`config.mk`:
```
export PLATFORM = asap7
export DESIGN_NAME = btn_cmd_scheduler_flat
export DESIGN_NICKNAME = d
export VERILOG_FILES = /design/src/rtl/btn_pkg.sv /design/src/rtl/btn_cmd_scheduler_if.sv /design/src/rtl/debounce_channel.sv /design/src/rtl/btn_cmd_scheduler.sv /design/src/flat_wrapper.sv
export SDC_FILE = /design/constraint.sdc
export NUM_CORES = 1
export LEC_CHECK = 0
export CORE_MARGIN = 0.75
export CORE_UTILIZATION = 40
export CORNER = TC
export CTS_CLUSTER_SIZE = 10
export DETAILED_ROUTE_END_ITERATION = 8
export DONT_BUFFER_PORTS = 1
export PLACE_DENSITY = 0.63
export SLEW_MARGIN = 20
export SYNTH_ARGS = -nofsm -noshare
export SYNTH_HDL_FRONTEND = slang
export SYNTH_SLANG_ARGS = --single-unit
export TNS_END_PERCENT = 1
```
`constraint.sdc`:
```
# times in ps, capacitances in fF
create_clock -name clk -period 335 [get_ports clk]
set_input_delay 16.75 -clock clk [delete_from_list [all_inputs] [get_ports clk]]
set_output_delay 16.75 -clock clk [all_outputs]
set_load 0.5 [all_outputs]
```
`src/rtl/btn_pkg.sv`:
```
// rtl/btn_pkg.sv - shared constants, arbiter state encoding and width helper
//
// Purpose: common definitions for the operator-button command scheduler.
// Ports:   none (package).

package btn_pkg;

  localparam int DEFAULT_N_BTN        = 4;
  localparam int DEFAULT_DIV          = 250000;
  localparam int DEFAULT_STABLE_TICKS = 4;

  typedef enum logic {
    IDLE  = 1'b0,
    OFFER = 1'b1
  } arb_state_t;

  // Ceiling log2, never less than 1 so it can size any vector.
  function automatic int clog2(input int n);
    int r;
    r = 0;
    for (int v = n - 1; v > 0; v = v >> 1) begin
      r++;
    end
    if (r < 1) begin
      r = 1;
    end
    return r;
  endfunction

endpackage

```
`src/rtl/btn_cmd_scheduler_if.sv`:
```
// rtl/btn_cmd_scheduler_if.sv - valid/ready command stream to the conveyor FSM
//
// Purpose: carries the serialised button commands.
// Signals:
//   cmd_valid  producer -> consumer  a command is offered
//   cmd_id     producer -> consumer  index of the offered button
//   cmd_ready  consumer -> producer  consumer accepts the current command

interface btn_cmd_scheduler_if
  import btn_pkg::*;
#(
  parameter int N_BTN = DEFAULT_N_BTN
) ();

  localparam int ID_W = clog2(N_BTN);

  logic            cmd_valid;
  logic            cmd_ready;
  logic [ID_W-1:0] cmd_id;

  modport master (output cmd_valid, output cmd_id, input cmd_ready);
  modport slave  (input cmd_valid, input cmd_id, output cmd_ready);

endinterface

```
`src/rtl/debounce_channel.sv`:
```
// rtl/debounce_channel.sv - one button: synchroniser, debouncer, press-edge detector
//
// Purpose: debounces one raw button on the shared sample tick and flags presses.
// Ports:
//   clk      in   system clock
//   reset    in   synchronous active-high reset
//   tick     in   shared sample strobe
//   btn_raw  in   asynchronous raw level, 1 = pressed
//   level    out  debounced level
//   press    out  one-cycle pulse, the cycle after level rises

module debounce_channel
  import btn_pkg::*;
#(
  parameter int STABLE_TICKS = DEFAULT_STABLE_TICKS
) (
  input  logic clk,
  input  logic reset,
  input  logic tick,
  input  logic btn_raw,
  output logic level,
  output logic press
);

  localparam int CNT_W = clog2(STABLE_TICKS + 1);

  logic             sync_meta;
  logic             sync_s;
  logic             level_d;
  logic [CNT_W-1:0] cnt;

  always_ff @(posedge clk) begin
    if (reset) begin
      sync_meta <= 1'b0;
      sync_s    <= 1'b0;
      level     <= 1'b0;
      level_d   <= 1'b0;
      press     <= 1'b0;
      cnt       <= '0;
    end else begin
      sync_meta <= btn_raw;
      sync_s    <= sync_meta;
      level_d   <= level;
      press     <= level & ~level_d;
      // Any tick that agrees with the current level restarts the run, so
      // only an uninterrupted run of differing samples flips the level.
      if (tick) begin
        if (sync_s == level) begin
          cnt <= '0;
        end else if (cnt == CNT_W'(STABLE_TICKS - 1)) begin
          level <= sync_s;
          cnt   <= '0;
        end else begin
          cnt <= cnt + CNT_W'(1);
        end
      end
    end
  end

endmodule

```
`src/rtl/btn_cmd_scheduler.sv`:
```
// rtl/btn_cmd_scheduler.sv - debounced operator buttons to prioritised command stream
//
// Purpose: sample-tick divider, N debounce channels, pending-press register and
//          fixed-priority arbiter (index 0 highest) driving a valid/ready stream.
// Ports:
//   clk        in   system clock
//   reset      in   synchronous active-high reset
//   btn_raw    in   raw button levels
//   tick       out  one-cycle sample strobe every DIV cycles
//   btn_level  out  debounced levels
//   overflow   out  pulse: a press merged into an already-pending request
//   cmd        master side of btn_cmd_scheduler_if (cmd_valid, cmd_id, cmd_ready)

module btn_cmd_scheduler
  import btn_pkg::*;
#(
  parameter int N_BTN        = DEFAULT_N_BTN,
  parameter int DIV          = DEFAULT_DIV,
  parameter int STABLE_TICKS = DEFAULT_STABLE_TICKS
) (
  input  logic                  clk,
  input  logic                  reset,
  input  logic [N_BTN-1:0]      btn_raw,
  output logic                  tick,
  output logic [N_BTN-1:0]      btn_level,
  output logic                  overflow,
  btn_cmd_scheduler_if.master   cmd
);

  localparam int ID_W  = clog2(N_BTN);
  localparam int DIV_W = clog2(DIV);

  logic [DIV_W-1:0] div_cnt;
  logic [N_BTN-1:0] press;
  logic [N_BTN-1:0] pend;
  logic [N_BTN-1:0] clr;
  logic [ID_W-1:0]  id_q;
  logic [ID_W-1:0]  lowest_idx;
  logic             load_id;
  logic             accept;
  arb_state_t       state, state_next;

  // Sample-tick divider.
  assign tick = (div_cnt == DIV_W'(DIV - 1));

  always_ff @(posedge clk) begin
    if (reset) begin
      div_cnt <= '0;
    end else if (tick) begin
      div_cnt <= '0;
    end else begin
      div_cnt <= div_cnt + DIV_W'(1);
    end
  end

  for (genvar g = 0; g < N_BTN; g++) begin : g_ch
    debounce_channel #(
      .STABLE_TICKS(STABLE_TICKS)
    ) u_ch (
      .clk    (clk),
      .reset  (reset),
      .tick   (tick),
      .btn_raw(btn_raw[g]),
      .level  (btn_level[g]),
      .press  (press[g])
    );
  end

  // Arbiter next state and handshake decode.
  always_comb begin
    state_next = state;
    load_id    = 1'b0;
    accept     = 1'b0;
    lowest_idx = '0;
    clr        = '0;

    // Scan downwards so the lowest set index is the one left standing.
    for (int i = N_BTN - 1; i >= 0; i--) begin
      if (pend[i]) begin
        lowest_idx = ID_W'(i);
      end
    end

    case (state)
      IDLE: begin
        if (pend != '0) begin
          load_id    = 1'b1;
          state_next = OFFER;
        end
      end
      OFFER: begin
        if (cmd.cmd_ready) begin
          accept     = 1'b1;
          state_next = IDLE;
        end
      end
      default: state_next = IDLE;
    endcase

    for (int i = 0; i < N_BTN; i++) begin
      clr[i] = accept && (id_q == ID_W'(i));
    end
  end

  always_ff @(posedge clk) begin
    if (reset) begin
      state <= IDLE;
    end else begin
      state <= state_next;
    end
  end

  // Offered id is frozen for the whole OFFER state; later, higher-priority
  // presses wait for the next round.
  always_ff @(posedge clk) begin
    if (reset) begin
      id_q     <= '0;
      pend     <= '0;
      overflow <= 1'b0;
    end else begin
      if (load_id) begin
        id_q <= lowest_idx;
      end
      // Set dominates clear so a press landing on its own handshake survives.
      pend     <= (pend & ~clr) | press;
      overflow <= |(press & pend & ~clr);
    end
  end

  assign cmd.cmd_valid = (state == OFFER);
  assign cmd.cmd_id    = id_q;

endmodule

```
`src/flat_wrapper.sv`:
```
// flat-port wrapper written by rule: the top's interface ports become plain ports
module btn_cmd_scheduler_flat import btn_pkg::*;
#(
  parameter int N_BTN        = DEFAULT_N_BTN,
  parameter int DIV          = DEFAULT_DIV,
  parameter int STABLE_TICKS = DEFAULT_STABLE_TICKS
)
  (clk, reset, btn_raw, tick, btn_level, overflow, cmd_cmd_valid, cmd_cmd_id, cmd_cmd_ready);
  btn_cmd_scheduler_if #(.N_BTN(N_BTN)) cmd_i ();
  input  logic clk;
  input  logic reset;
  input  logic [N_BTN-1:0] btn_raw;
  output logic tick;
  output logic [N_BTN-1:0] btn_level;
  output logic overflow;
  output wire logic [$bits(cmd_i.cmd_valid)-1:0] cmd_cmd_valid;
  output wire logic [$bits(cmd_i.cmd_id)-1:0] cmd_cmd_id;
  input wire logic [$bits(cmd_i.cmd_ready)-1:0] cmd_cmd_ready;
  assign cmd_cmd_valid = cmd_i.cmd_valid;
  assign cmd_cmd_id = cmd_i.cmd_id;
  assign cmd_i.cmd_ready = cmd_cmd_ready;
  btn_cmd_scheduler #(.N_BTN(N_BTN), .DIV(DIV), .STABLE_TICKS(STABLE_TICKS)) u_core (.clk(clk), .reset(reset), .btn_raw(btn_raw), .tick(tick), .btn_level(btn_level), .overflow(overflow), .cmd(cmd_i));
endmodule
```
== Yosys cells after proc, flatten, opt, wreduce, memory -nomap -nowiden ==
Cells that the tools add are included.
Storage, ports and cells
  bits of input ports: 7
  output and inout bits: 9
  bits in registers: 58
Cells by class
  $add $sub $neg: 5
  reductions and logical operators: 12
  muxes and demuxes: 18
  equality and inequality tests: 12
  bitwise operators: 18
Operators with widths (count)
  3-bit two-way mux: 8
  18-bit by 1-bit adder with 18-bit output, second input constant: 1
  18-bit == test, second input constant: 1
  3-bit by 1-bit adder with 3-bit output, second input constant: 4
  4-bit bitwise AND: 3
  3-bit by 2-bit == test with 1-bit output, second input constant: 4
  3-bit AND reduction: 4
  1-bit NOT: 9
  2-bit two-way mux: 4
  1-bit two-way mux: 5
  1-bit bitwise AND: 4
  1-bit == test: 4
  2-bit == test, second input constant: 2
  1-bit logical AND: 4
  4-bit NOT: 1
  4-bit bitwise OR: 1
  4-bit nonzero test: 1
  4-bit OR reduction: 1
  2-bit by 1-bit == test with 1-bit output, second input constant: 1
  2-bit zero test: 1
  1-bit one-hot mux with 2 select lines: 1
  2-bit OR reduction: 1

== Logic depth before layout (Yosys ltp) ==
Gate-level depths: netlist (run 1).
  word-level depth: 6
  mapped depth: 7
  mapped depth without buffers: 4

== Cells and area by module ==
A second synthesis (run 1) with hierarchy kept.
Second synthesis, totals
  cells, all modules: 256
  area total of the unflattened synthesis: 34.744 sq um
By module, submodules not included
  btn_cmd_scheduler: cells each 132, sequential area each 7.582 sq um, area each 17.773 sq um, times used 1
  debounce_channel: cells each 31, sequential area each 2.333 sq um, area each 4.243 sq um, times used 4

== Least setup slack after synthesis (run 1) ==
Ideal clock, no wire load.
  path kind: register to register
  start: register u_core.div_cnt[1]
  end: register u_core.div_cnt[8]
  period minus slack after synthesis: 258.2 ps
  path slack: 76.8 ps
  data arrival time: 244.0 ps
  buffers on the path: 1
  stages on the path, launching flop included: 6
  cells stage by stage: DFFHQNx1 OR5x1 BUFx3 OR4x1 XOR2x2 AND2x4
Between the ends
  longest elaborated chain between the ends: 2
  elaborated cells between the ends (all ways): 3
Ends and longest elaborated chain
  from (decl): RTL line btn_cmd_scheduler.sv:33  | logic [DIV_W-1:0] div_cnt;
  from (signal assigned): RTL line btn_cmd_scheduler.sv:52  | div_cnt <= div_cnt + DIV_W'(1);
  parallel branches: the longest is 2 deep, another holds 18-bit by 1-bit adder with 18-bit output
Several ways; the timed one is not identified.
A chain may end at the register's enable or synchronous reset.

== Worst setup path after layout (run 1) ==
  start: register u_core.div_cnt[0]
  end: register u_core.div_cnt[17]
The elaborated chain is that of the path after synthesis.

==> impl_results.md, run 1 <==
- Synth Flop Type: DFFHQNx1
- Most frequent cells in the layout: DFFHQNx1, INVx1, BUFx2
- # rows: 36
- IO Count: 16
- Routed WL: 605 um
- Design area: 43.8 sq um
- MaxCap Viol Count: 0
- Initial DRC count: 64
- Syn avg cell area: 0.133 sq um
- Setup WS pre-CTS: 55.3 ps
- Fmax: 3.57 GHz
- Post-route clock period utilization: 83.7%
- Placer congestion estimate: 0.539
- Slew @ Worst Pin: 119 ps
- Die Span Y: 11.3 um
- Core area: 95.0 sq um
- Slew headroom: 62.9%
- Vias/cell: 6.62
- Residual DRC: 0
- Clock transition at the registers of the reported paths: 32 ps
- DR vias: 2561
- Die width: 11.3 um
- CP max stage delay: 80 ps
- Vias in the first global route: 2407
- CP required: 396 ps
- Placed cell area: 39.5 sq um
- Gr ovfl total: 0
- # setup viols final: 0
- CTS Buffer Depth: 2
- Area Growth Syn to Fin: 14.0%
- Worst path cell trace: OR5x1, OR3x1, OR4x1, AND3x2
- Initial cell density of the core: 40.5%
- Mapped Nets: 295
- Setup CP Type: flip-flop to flip-flop
- Leak: 40.2 nW
- CTS tree: done
- # diodes: 0
- Die ar.: 128 sq um
- Worst path slowest cell: DFFHQNx1
- Startpoint Class: flip-flop
- Largest net degree at the start of global routing: 22
- Min Tclk post-route: 280 ps
- First-pass GRT wire length: 1.02 mm
- RSZ-0062 raised after global routing: false
- Post-synthesis register bit count: 58
- Cell Pwr Density: 10300 mW/mm^2
- Mapped Cells: 288
- Setup TNS: 0 ps
- Maximum fanout along the worst path: 9
- Fillers: 445
- IO Port Bufs: 0
- H-tree depth: 3
- Sequential-to-total area share from yosys stat: 44.0%
- Number of synthesis warnings: 1
- Status: finished, final reports clean
- Remaining antenna violation count: 0
- Skew-Pair Late Insertion Delay: 63 ps
- Hold Violations, Final: 0
- Layout cell share with drive strength beyond 1: 33.0%
- Pre-antenna DRT Iters: 4
- Most common cell after layout, fill and taps aside: DFFHQNx1
- Hold Path Class: primary input to flip-flop
- Critical path endpoint category: flip-flop
- Worst Path Arrival: 342 ps
- Worst setup margin: 54.5 ps
- Distinct cells, synth: 30
- Hpwl dp: 410 um
- Synth Cell Area: 38.4 sq um
- All-Layer GR Usage: 6.26%
- Clock Root Buffer: BUFx2
- Final hold slack: 16.1 ps
- Peak supply drop: 3170 uV
- Synth async-reset ratio: 0%
- CTS Buf Count: 9
- Clk sinks: 58
- Net total in the final layout: 317
- Per-cell routed wire length: 1.56 um
- Final Max Tran Viols: 0
- Clock Skews: 5.86 ps
==> final timing paths <==
kind,start,to,slack (ps),cells past startpoint
hold reg to reg,u_core.g_ch[0].u_ch.sync_meta$_SDFF_PP0_,u_core.g_ch[0].u_ch.sync_s$_SDFF_PP0_,47,1
hold / removal,reset,u_core.pend[1]$_SDFF_PP0_,16,3
setup reg to reg,u_core.div_cnt[0]$_SDFF_PP0_,u_core.div_cnt[17]$_SDFF_PP0_,55,4
setup / recovery,u_core.div_cnt[0]$_SDFF_PP0_,u_core.div_cnt[17]$_SDFF_PP0_,55,4
==> flip-flops by register name (all words and copies together) (netlist names) <==
register and cells:
u_core.g_ch.u_ch.sync_s 4, u_core.cmd.cmd_valid 1, u_core.overflow 1, u_core.g_ch.u_ch.level 4, u_core.g_ch.u_ch.press 4, u_core.g_ch.u_ch.cnt 12
u_core.pend 4, u_core.g_ch.u_ch.sync_meta 4, u_core.g_ch.u_ch.level_d 4, u_core.div_cnt 18, u_core.cmd.cmd_id 2
==> synth_stat cells, drive strengths merged (2+ instances only) <==
cell    instances  area share [%]
DFFHQN         58              44
INV            36             4.1
AND3           24             5.8
BUF            19             4.2
NOR2           17             3.9
OA21           15             4.0
AND4           14             3.7
AND2           13             3.3
NAND2          12             2.7
AO21           10             2.3
AND5            9             2.7
OR5             8             2.4
OA211           7             2.1
AO221           6             2.3
OAI21           6             1.8
OR2             6             1.4
OR3             6             1.4
OR4             6             1.6
XOR2            6             2.5
AOI21           3            0.91
NOR3            2            0.83
==> repair_timing <==
item | CTS | global route
hold endpoints to repair | 36 | 3
setup buffers | 0 | 0
resized for setup | 0 | 0
hold buffers | 21 | 2
endpoints found under the setup margin | 0 | 0
==> per-stage QoR <==
stage / util [%] / power (mW) / cells
2_1_floorplan: - / 0.227 / 288
3_3_place_gp: 41.6 / 0.225 / 348
3_5_place_dp: 41.6 / 0.225 / 348
4_1_cts: 46.0 / 0.454 / 385
5_1_grt: 46.1 / 0.462 / 387
6_report: 46.1 / 0.452 / 387
==> routing by layer <==
metal | global-route usage, % | wire length [um] | up-vias
M7 | 0 | 0 | -
M6 | 0 | 0 | 0
M5 | 2.42 | 19 | 0
M4 | 2.07 | 38 | 27
M3 | 12.2 | 288 | 122
M2 | 14.0 | 259 | 1356
M1 | - | - | 1056
==> cells by family (layout without fill, tap and decap cells) <==
| kind of cell | after synthesis | count (layout) | share of synthesized area, % |
|---|---|---|---|
| DFF | 58 | 58 | 44.0 |
| and+or+nand+nor | 117 | 117 | 29.7 |
| buffers and inverters | 55 | 82 | 8.27 |
| xor gates and xnor gates | 7 | 7 | 2.92 |
| AOI/OAI and AO/OA | 51 | 51 | 15.1 |
==> worst max-delay path, delay by kind of cell (launching register included) <==
kind,cells,cell delay [ps]
flip-flops,1,80
AND/OR/NAND/NOR,4,199
==> area by class of cell <==
type	instances	area, sq um	share of cell area (%)
multi-input combinational	175	18.3	41.8
sequential	58	16.9	38.6
clock buffer	15	2.49	5.69
timing repair buffer	30	2.29	5.22
tap	72	2.10	4.79
inverter	36	1.57	3.59
clock inverter	1	0.117	0.266
==> power breakdown <==
part           total [mW]  switching [mW]  internal [mW]  leakage (nW)
clock               0.230          0.0822          0.148          3.67
combinational      0.0143         0.00696        0.00727          23.7
sequential          0.208         0.00243          0.205          12.8
Note: power is estimated with default switching activity, not from simulation.
==> run 2, diff against run 1 <==
==> constraint.sdc (replaced) <==
# times in ps, capacitances in fF
create_clock -name clk -period 259 [get_ports clk]
set_input_delay 12.95 -clock clk [delete_from_list [all_inputs] [get_ports clk]]
set_output_delay 12.95 -clock clk [all_outputs]
set_load 0.5 [all_outputs]
==> run 2 against run 1 <==
Against the previous run:
- worst hold slack got worse by 6.5 ps
- combinational power is 52% higher
- final area is 3.5% higher
- register-to-register slack lost 52 ps
- wire length rose by 5.8%
- critical path depth up 1
- largest power group is now registers
==> impl_results.md, run 2 (synthesized netlist as in run 1, its figures left out) <==
- IO Count: 16 (unchanged)
- Peak supply drop: 3580 uV (+13%)
- # diodes: 0 (unchanged)
- Die width: 11.3 um (unchanged)
- Per-cell routed wire length: 1.56 um (-0.15%)
- CTS Buf Count: 9 (unchanged)
- Slew headroom: 62.4% (-0.58 points)
- Slew @ Worst Pin: 120 ps (+1.85 ps)
- Hold Violations, Final: 0 (unchanged)
- M3 routed WL: 317 um (+10%)
- DRT M2 WL: 271 um (+4.6%)
- Worst setup margin: 2.62 ps (-51.9 ps)
- Startpoint Class: flip-flop
- IO Port Bufs: 0 (unchanged)
- Fmax: 3.90 GHz (+9.4%)
- Final Max Tran Viols: 0 (unchanged)
- Net total in the final layout: 340 (+7.3%)
- Setup CP Type: flip-flop to flip-flop
- R2R cell count: 5 (+1)
- Area Growth Syn to Fin: 18.1%
- Worst path slowest cell: DFFHQNx1
- Leak: 43.9 nW (+9.4%)
- CTS Buffer Depth: 2 (unchanged)
- Clock Skews: 7.03 ps (+1.17 ps)
- Vias in the first global route: 2556 (+6.2%)
- Cell Pwr Density: 11600 mW/mm^2 (+13%)
- Setup WS pre-CTS: 5.21 ps (-50.1 ps)
- Clock transition at the registers of the reported paths: 39 ps (+7 ps)
- DR WL M4: 31 um (-18%)
- MaxCap Viol Count: 0 (unchanged)
- Worst hold stages: 5 (+2)
- CP required: 320 ps (-77 ps)
- Gr ovfl total: 0 (unchanged)
- Initial DRC count: 61 (-4.7%)
- Max reg flops: 18 (unchanged)
- Worst Path Arrival: 317 ps (-25 ps)
- Die Span Y: 11.3 um (unchanged)
- All-Layer GR Usage: 6.66% (+0.40 points)
- Vias/cell: 6.40 (-3.2%)
- First-pass GRT wire length: 1.10 mm (+7.7%)
- Remaining antenna violation count: 0 (unchanged)
- Reg with most FFs: u_core.div_cnt
- Core area: 95.0 sq um (unchanged)
- Maximum fanout along the worst path: 8 (-1)
- Setup TNS: 0 ps (unchanged)
- Initial cell density of the core: 40.5% (unchanged)
- DR vias: 2626 (+2.5%)
- # setup viols final: 0 (unchanged)
- Hold Path Class: primary input to flip-flop
- RSZ-0062 raised after global routing: true
- # rows: 36 (unchanged)
- Residual DRC: 0 (unchanged)
- Most common cell after layout, fill and taps aside: DFFHQNx1
- Worst path cell trace: OR4x1, OR5x1, BUFx6f, OR5x1, AO21x1
- CP max stage delay: 70 ps (-10 ps)
- Biggest regs: u_core.div_cnt: 18 flops, u_core.g_ch.u_ch.cnt: 12 flops
- Post-route clock period utilization: 99.0% (+15 points)
- Min Tclk post-route: 256 ps (-24.1 ps)
- Most frequent cells in the layout: DFFHQNx1, INVx1, BUFx2
- Clk sinks: 58 (unchanged)
- Status: finished, final reports clean
- Largest net degree at the start of global routing: 22 (unchanged)
- Fillers: 463 (+4.0%)
- Placer congestion estimate: 0.538 (-0.17%)
- Pre-antenna DRT Iters: 4 (unchanged)
- Die ar.: 128 sq um (unchanged)
- CTS tree: done
- Hpwl dp: 426 um (+3.8%)
- Skew-Pair Late Insertion Delay: 66 ps (+3 ps)
- H-tree depth: 3 (unchanged)
- Routed WL: 640 um (+5.8%)
- Crit-path most repeated cell: OR5x1
- Critical path endpoint category: flip-flop
- Layout cell share with drive strength beyond 1: 38.2% (+5.1 points)
- Clock Root Buffer: BUFx2
## run 2: cell count changes in the layout (fill, tap and decap cells not counted)
cell / previous run / this run
BUFx3: 7 / 27
OR3x2: 0 / 1
INVx6: 1 / 2
BUFx2: 32 / 33
BUFx4f: 1 / 0
INVx1: 36 / 35
INVx2: 0 / 1
BUFx24: 3 / 2
BUFx10: 2 / 0
INVx5: 0 / 1
OR3x1: 6 / 5
INVx3: 0 / 2
BUFx6f: 0 / 2
## run 2: per-stage QoR
step | power, mW | instances | util (%) | hold WS, ps | area [sq um]
after floorplan | 0.294 | 288 | - | 12.0 | 38.4
after global placement | 0.293 | 366 | 43.4 | 11.4 | 41.2
after detailed placement | 0.293 | 366 | 43.4 | 10.7 | 41.2
after CTS | 0.530 | 411 | 47.8 | 7.79 | 45.4
after global routing | 0.539 | 410 | 47.8 | 6.42 | 45.4
final | 0.528 | 410 | 47.8 | 9.57 | 45.4
## run 2: report_power, final
part           switching, mW  internal, mW  total, mW
combinational         0.0105        0.0113     0.0218
sequential           0.00205         0.265      0.267
clock                  0.117         0.122      0.239
## run 2: final cells by class
type	count	area [sq um]	share of cell area, %
Multi-Input combinational cell	175	18.4	40.5
Inverter	36	1.59	3.50
Clock inverter	5	0.481	1.06
Timing Repair Buffer	53	4.40	9.70
Clock buffer	11	1.53	3.37
Tap cell	72	2.10	4.63
Sequential cell	58	16.9	37.3
## run 2: final timing paths
path,slack [ps],from,endpoint
worst max-delay path,3,u_core.div_cnt[1]$_SDFF_PP0_,u_core.g_ch[1].u_ch.level$_SDFFE_PP0P_
worst max register to register,3,u_core.div_cnt[1]$_SDFF_PP0_,u_core.g_ch[1].u_ch.level$_SDFFE_PP0P_
worst min-delay path,10,btn_raw[0],u_core.g_ch[0].u_ch.sync_meta$_SDFF_PP0_
worst min register to register,45,u_core.g_ch[3].u_ch.level_d$_SDFF_PP0_,u_core.g_ch[3].u_ch.press$_SDFF_PP0_
## run 2: timing repair
action                                  CTS  global route
endpoints found under the setup margin    1             8
hold endpoints to repair                 43             0
gates resized for setup                   1             1
pin swaps                                 2             3
setup buffers                             5             0
hold buffers                             24             0
## run 2: worst max-delay path, delay by kind of cell, from the launching register on
family	cells	cell delay [ps]
AO/OA/AOI/OAI	1	21
buffers and inverters	1	25
flip-flops	1	70
AND/OR/NAND/NOR	3	136
## run 2: metal layers
metal / GRT usage (%) / vias to the layer above / part of all wire [%]
M7: 0 / - / 0
M6: 0 / 0 / 0
M5: 2.65 / 0 / 3.1
M4: 1.58 / 24 / 4.8
M3: 13.5 / 85 / 50
M2: 14.8 / 1415 / 42
M1: - / 1102 / -
==> run 3, diff against run 2 <==
--- a/config.mk
+++ b/config.mk
@@ -5,6 +5,7 @@
 export SDC_FILE = /design/constraint.sdc
 export NUM_CORES = 1
 export LEC_CHECK = 0
+export ABC_AREA = 1
 export CORE_MARGIN = 0.75
 export CORE_UTILIZATION = 40
 export CORNER = TC
==> run 3 against run 2 <==
Against the previous run:
- first-iteration DRC count decreased by 15%
- non-clock buffer count decreased by 12
- cell count increased by 6.8%
- flip-flop and latch count unchanged
- maximum frequency increased by 2.5%
- count of clock-buffer cells in the layout increased by 3
- global-route usage decreased by 0.61 points
- worst hold slack got worse by 4.0 ps
- sequential share of layout area decreased by 2.0 points
- clock power increased by 5%
- power increased by 2.7%
- core utilization decreased by 0.42 points
==> impl_results.md, run 3 <==
- IO Count: 16 (unchanged)
- R2r setup slk: 12 ps (+9 ps)
- Synth Flop Type: DFFHQNx1
- Hold Violations, Final: 0 (unchanged)
- Placer congestion estimate: 0.514 (-4.5%)
- Sequential-to-total area share from yosys stat: 40.8% (-3.2 points)
- Die ar.: 136 sq um (+6.9%)
- Clock transition at the registers of the reported paths: 33 ps (-6 ps)
- Maximum fanout along the worst path: 4 (-4)
- Initial DRC count: 52 (-15%)
- Vias/cell: 5.79 (-9.5%)
- Top cell type's share of synthesized area: 40.8% (-3.2 points)
- Mapped Cells: 320 (+11%)
- Inst Count DP: 396 (+8.2%)
- Fmax: 4.00 GHz (+2.5%)
- Net total in the final layout: 367 (+7.9%)
- CTS Buf Count: 9 (unchanged)
- Most frequent cells in the layout: DFFHQNx1, INVx1, NOR2x1
- Fin cells: 438 (+6.8%)
- Clock Skews: 6.05 ps (-0.978 ps)
- Top Layer Used: M5
- # setup viols final: 0 (unchanged)
- Clk sinks: 58 (unchanged)
- RSZ-0062 raised after global routing: true
- DRT M2 WL: 257 um (-5.2%)
- Total power: 0.542 mW (+2.7%)
- Layout cell share with drive strength beyond 1: 30.2% (-7.9 points)
- Final Max Tran Viols: 0 (unchanged)
- DR WL M4: 40 um (+29%)
- Synth async-reset ratio: 0% (unchanged)
- Pre-antenna DRT Iters: 3 (-1)
- Peak supply drop: 7010 uV (+96%)
- Cell Pwr Density: 11300 mW/mm^2 (-2.9%)
- Hpwl dp: 424 um (-0.47%)
- Worst Path Arrival: 237 ps (-80 ps)
- Core area: 101 sq um (+6.8%)
- Biggest regs: u_core.div_cnt: 18 flops, u_core.g_ch.u_ch.cnt: 12 flops
- Die Span Y: 11.7 um (+3.4%)
- Gr ovfl total: 0 (unchanged)
- Die width: 11.7 um (+3.4%)
- Vias in the first global route: 2422 (-5.2%)
- Status: finished, final reports clean
- CTS Buffer Depth: 2 (unchanged)
- Residual DRC: 0 (unchanged)
- H-tree depth: 3 (unchanged)
- Max reg flops: 18 (unchanged)
- Critical path endpoint category: output pin
- Number of synthesis warnings: 1 (unchanged)
- Skew-Pair Late Insertion Delay: 63 ps (-3 ps)
- First-pass GRT wire length: 1.06 mm (-3.4%)
- # diodes: 0 (unchanged)
- Slew headroom: 52.8% (-9.6 points)
- Setup CP Type: flip-flop to output pin
- Leak: 44.0 nW (about the same)
- Reg with most FFs: u_core.div_cnt
- Hold Path Class: primary input to flip-flop
- Initial cell density of the core: 40.9% (+0.45 points)
- All-Layer GR Usage: 6.05% (-0.61 points)
- Routed WL: 619 um (-3.3%)
- Remaining antenna violation count: 0 (unchanged)
- Post-CTS Resized: 0 (-1)
- IO Port Bufs: 0 (unchanged)
- Per-cell routed wire length: 1.41 um (-9.5%)
- Most common cell after layout, fill and taps aside: DFFHQNx1
- # rows: 37 (+2.8%)
- Final Core Density: 47.3% (-0.42 points)
- Most frequent cells after synthesis: DFFHQNx1, INVx1, NOR2x1
- Slew @ Worst Pin: 151 ps (+30.7 ps)
- Min Tclk post-route: 250 ps (-6.30 ps)
- Synth Cell Area: 41.5 sq um (+7.9%)
- CTS tree: done
- DR vias: 2538 (-3.4%)
- Syn avg cell area: 0.130 sq um (-2.9%)
- Synth top area cells: DFFHQNx1, NOR2x1, AOI21x1, NAND2x1, INVx1
- Post-route clock period utilization: 96.6% (-2.4 points)
- Area Growth Syn to Fin: 15.7%
- Largest net degree at the start of global routing: 28 (+27%)
- Area leader, netlist: DFFHQNx1
- Startpoint Class: flip-flop
- Mapped Nets: 327 (+11%)
- Post-synthesis register bit count: 58 (unchanged)
- Clock Root Buffer: BUFx2
- M3 routed WL: 307 um (-3.2%)
- CP required: 246 ps (-74 ps)
- Count leader, synth: DFFHQNx1
- Distinct cells, synth: 30 (unchanged)
- MaxCap Viol Count: 0 (unchanged)
-- run 3: path summary, 6_finish.rpt --
check / cells after the start / from / to
min: 2 / reset / u_core.g_ch[0].u_ch.cnt[1]$_SDFFE_PP0P_
max reg2reg: 7 / u_core.div_cnt[4]$_SDFF_PP0_ / u_core.div_cnt[1]$_SDFF_PP0_
max: 3 / u_core.div_cnt[8]$_SDFF_PP0_ / tick
min reg2reg: 1 / u_core.g_ch[1].u_ch.sync_meta$_SDFF_PP0_ / u_core.g_ch[1].u_ch.sync_s$_SDFF_PP0_
-- run 3: logic make-up (layout without fill, tap and decap cells) --
group                     after synthesis  count (layout)  synth area share [%]
DFF                                    58              58                  40.8
AOI/OAI and AO/OA                      46              46                  12.2
xor gates and xnor gates               13              13                  5.03
and+or+nand+nor                       142             142                  33.8
buffers and inverters                  61             105                  8.15
-- run 3: through the flow --
step | worst slack (ps) | instance area, sq um | hold slack, ps | TNS (ps)
after CTS | 3.75 | 47.3 | 4.03 | 0
after floorplan | 20.7 | 41.5 | 20.0 | 0
after detailed placement | 15.1 | 43.8 | 12.6 | 0
after global routing | -3.02 | 48.0 | 2.19 | -3.02
after global placement | 17.2 | 43.8 | 12.0 | 0
final | 8.91 | 48.0 | 5.58 | 0
-- run 3: worst max-delay path, cell delays in order, from the launching register on --
cell and delay, ps:
DFFHQNx1 73, BUFx3 29, AND4x1 30, AND5x1 42
-- run 3: area by class of cell --
class                   count  area (sq um)
inverters                  49          2.22
clock inverters             1        0.0729
fillers                   492          53.4
flip-flops and latches     58          16.9
multi-input cells         201          21.2
well taps                  74          2.16
clock buffers              14          2.06
repair buffers             41          3.41
-- run 3: per-layer routing --
layer	vias to the layer above	global-route usage, %
M2	1351	13.4
M1	1089	-
M6	0	0
M5	0	1.78
M7	-	0
M3	78	11.6
M4	20	2.87
-- run 3: power by group --
group | leakage, nW | total, mW | internal [mW] | switching, mW
Clock | 2.87 | 0.252 | 0.152 | 0.101
Combinational | 28.3 | 0.0225 | 0.0105 | 0.0119
Sequential | 12.8 | 0.267 | 0.265 | 0.00201
-- run 3: repair_timing --
| item | CTS | global route |
|---|---|---|
| endpoints found under the setup margin | 0 | 6 |
| hold buffers | 20 | 0 |
| setup buffers | 0 | 7 |
| hold endpoints to repair | 42 | 0 |
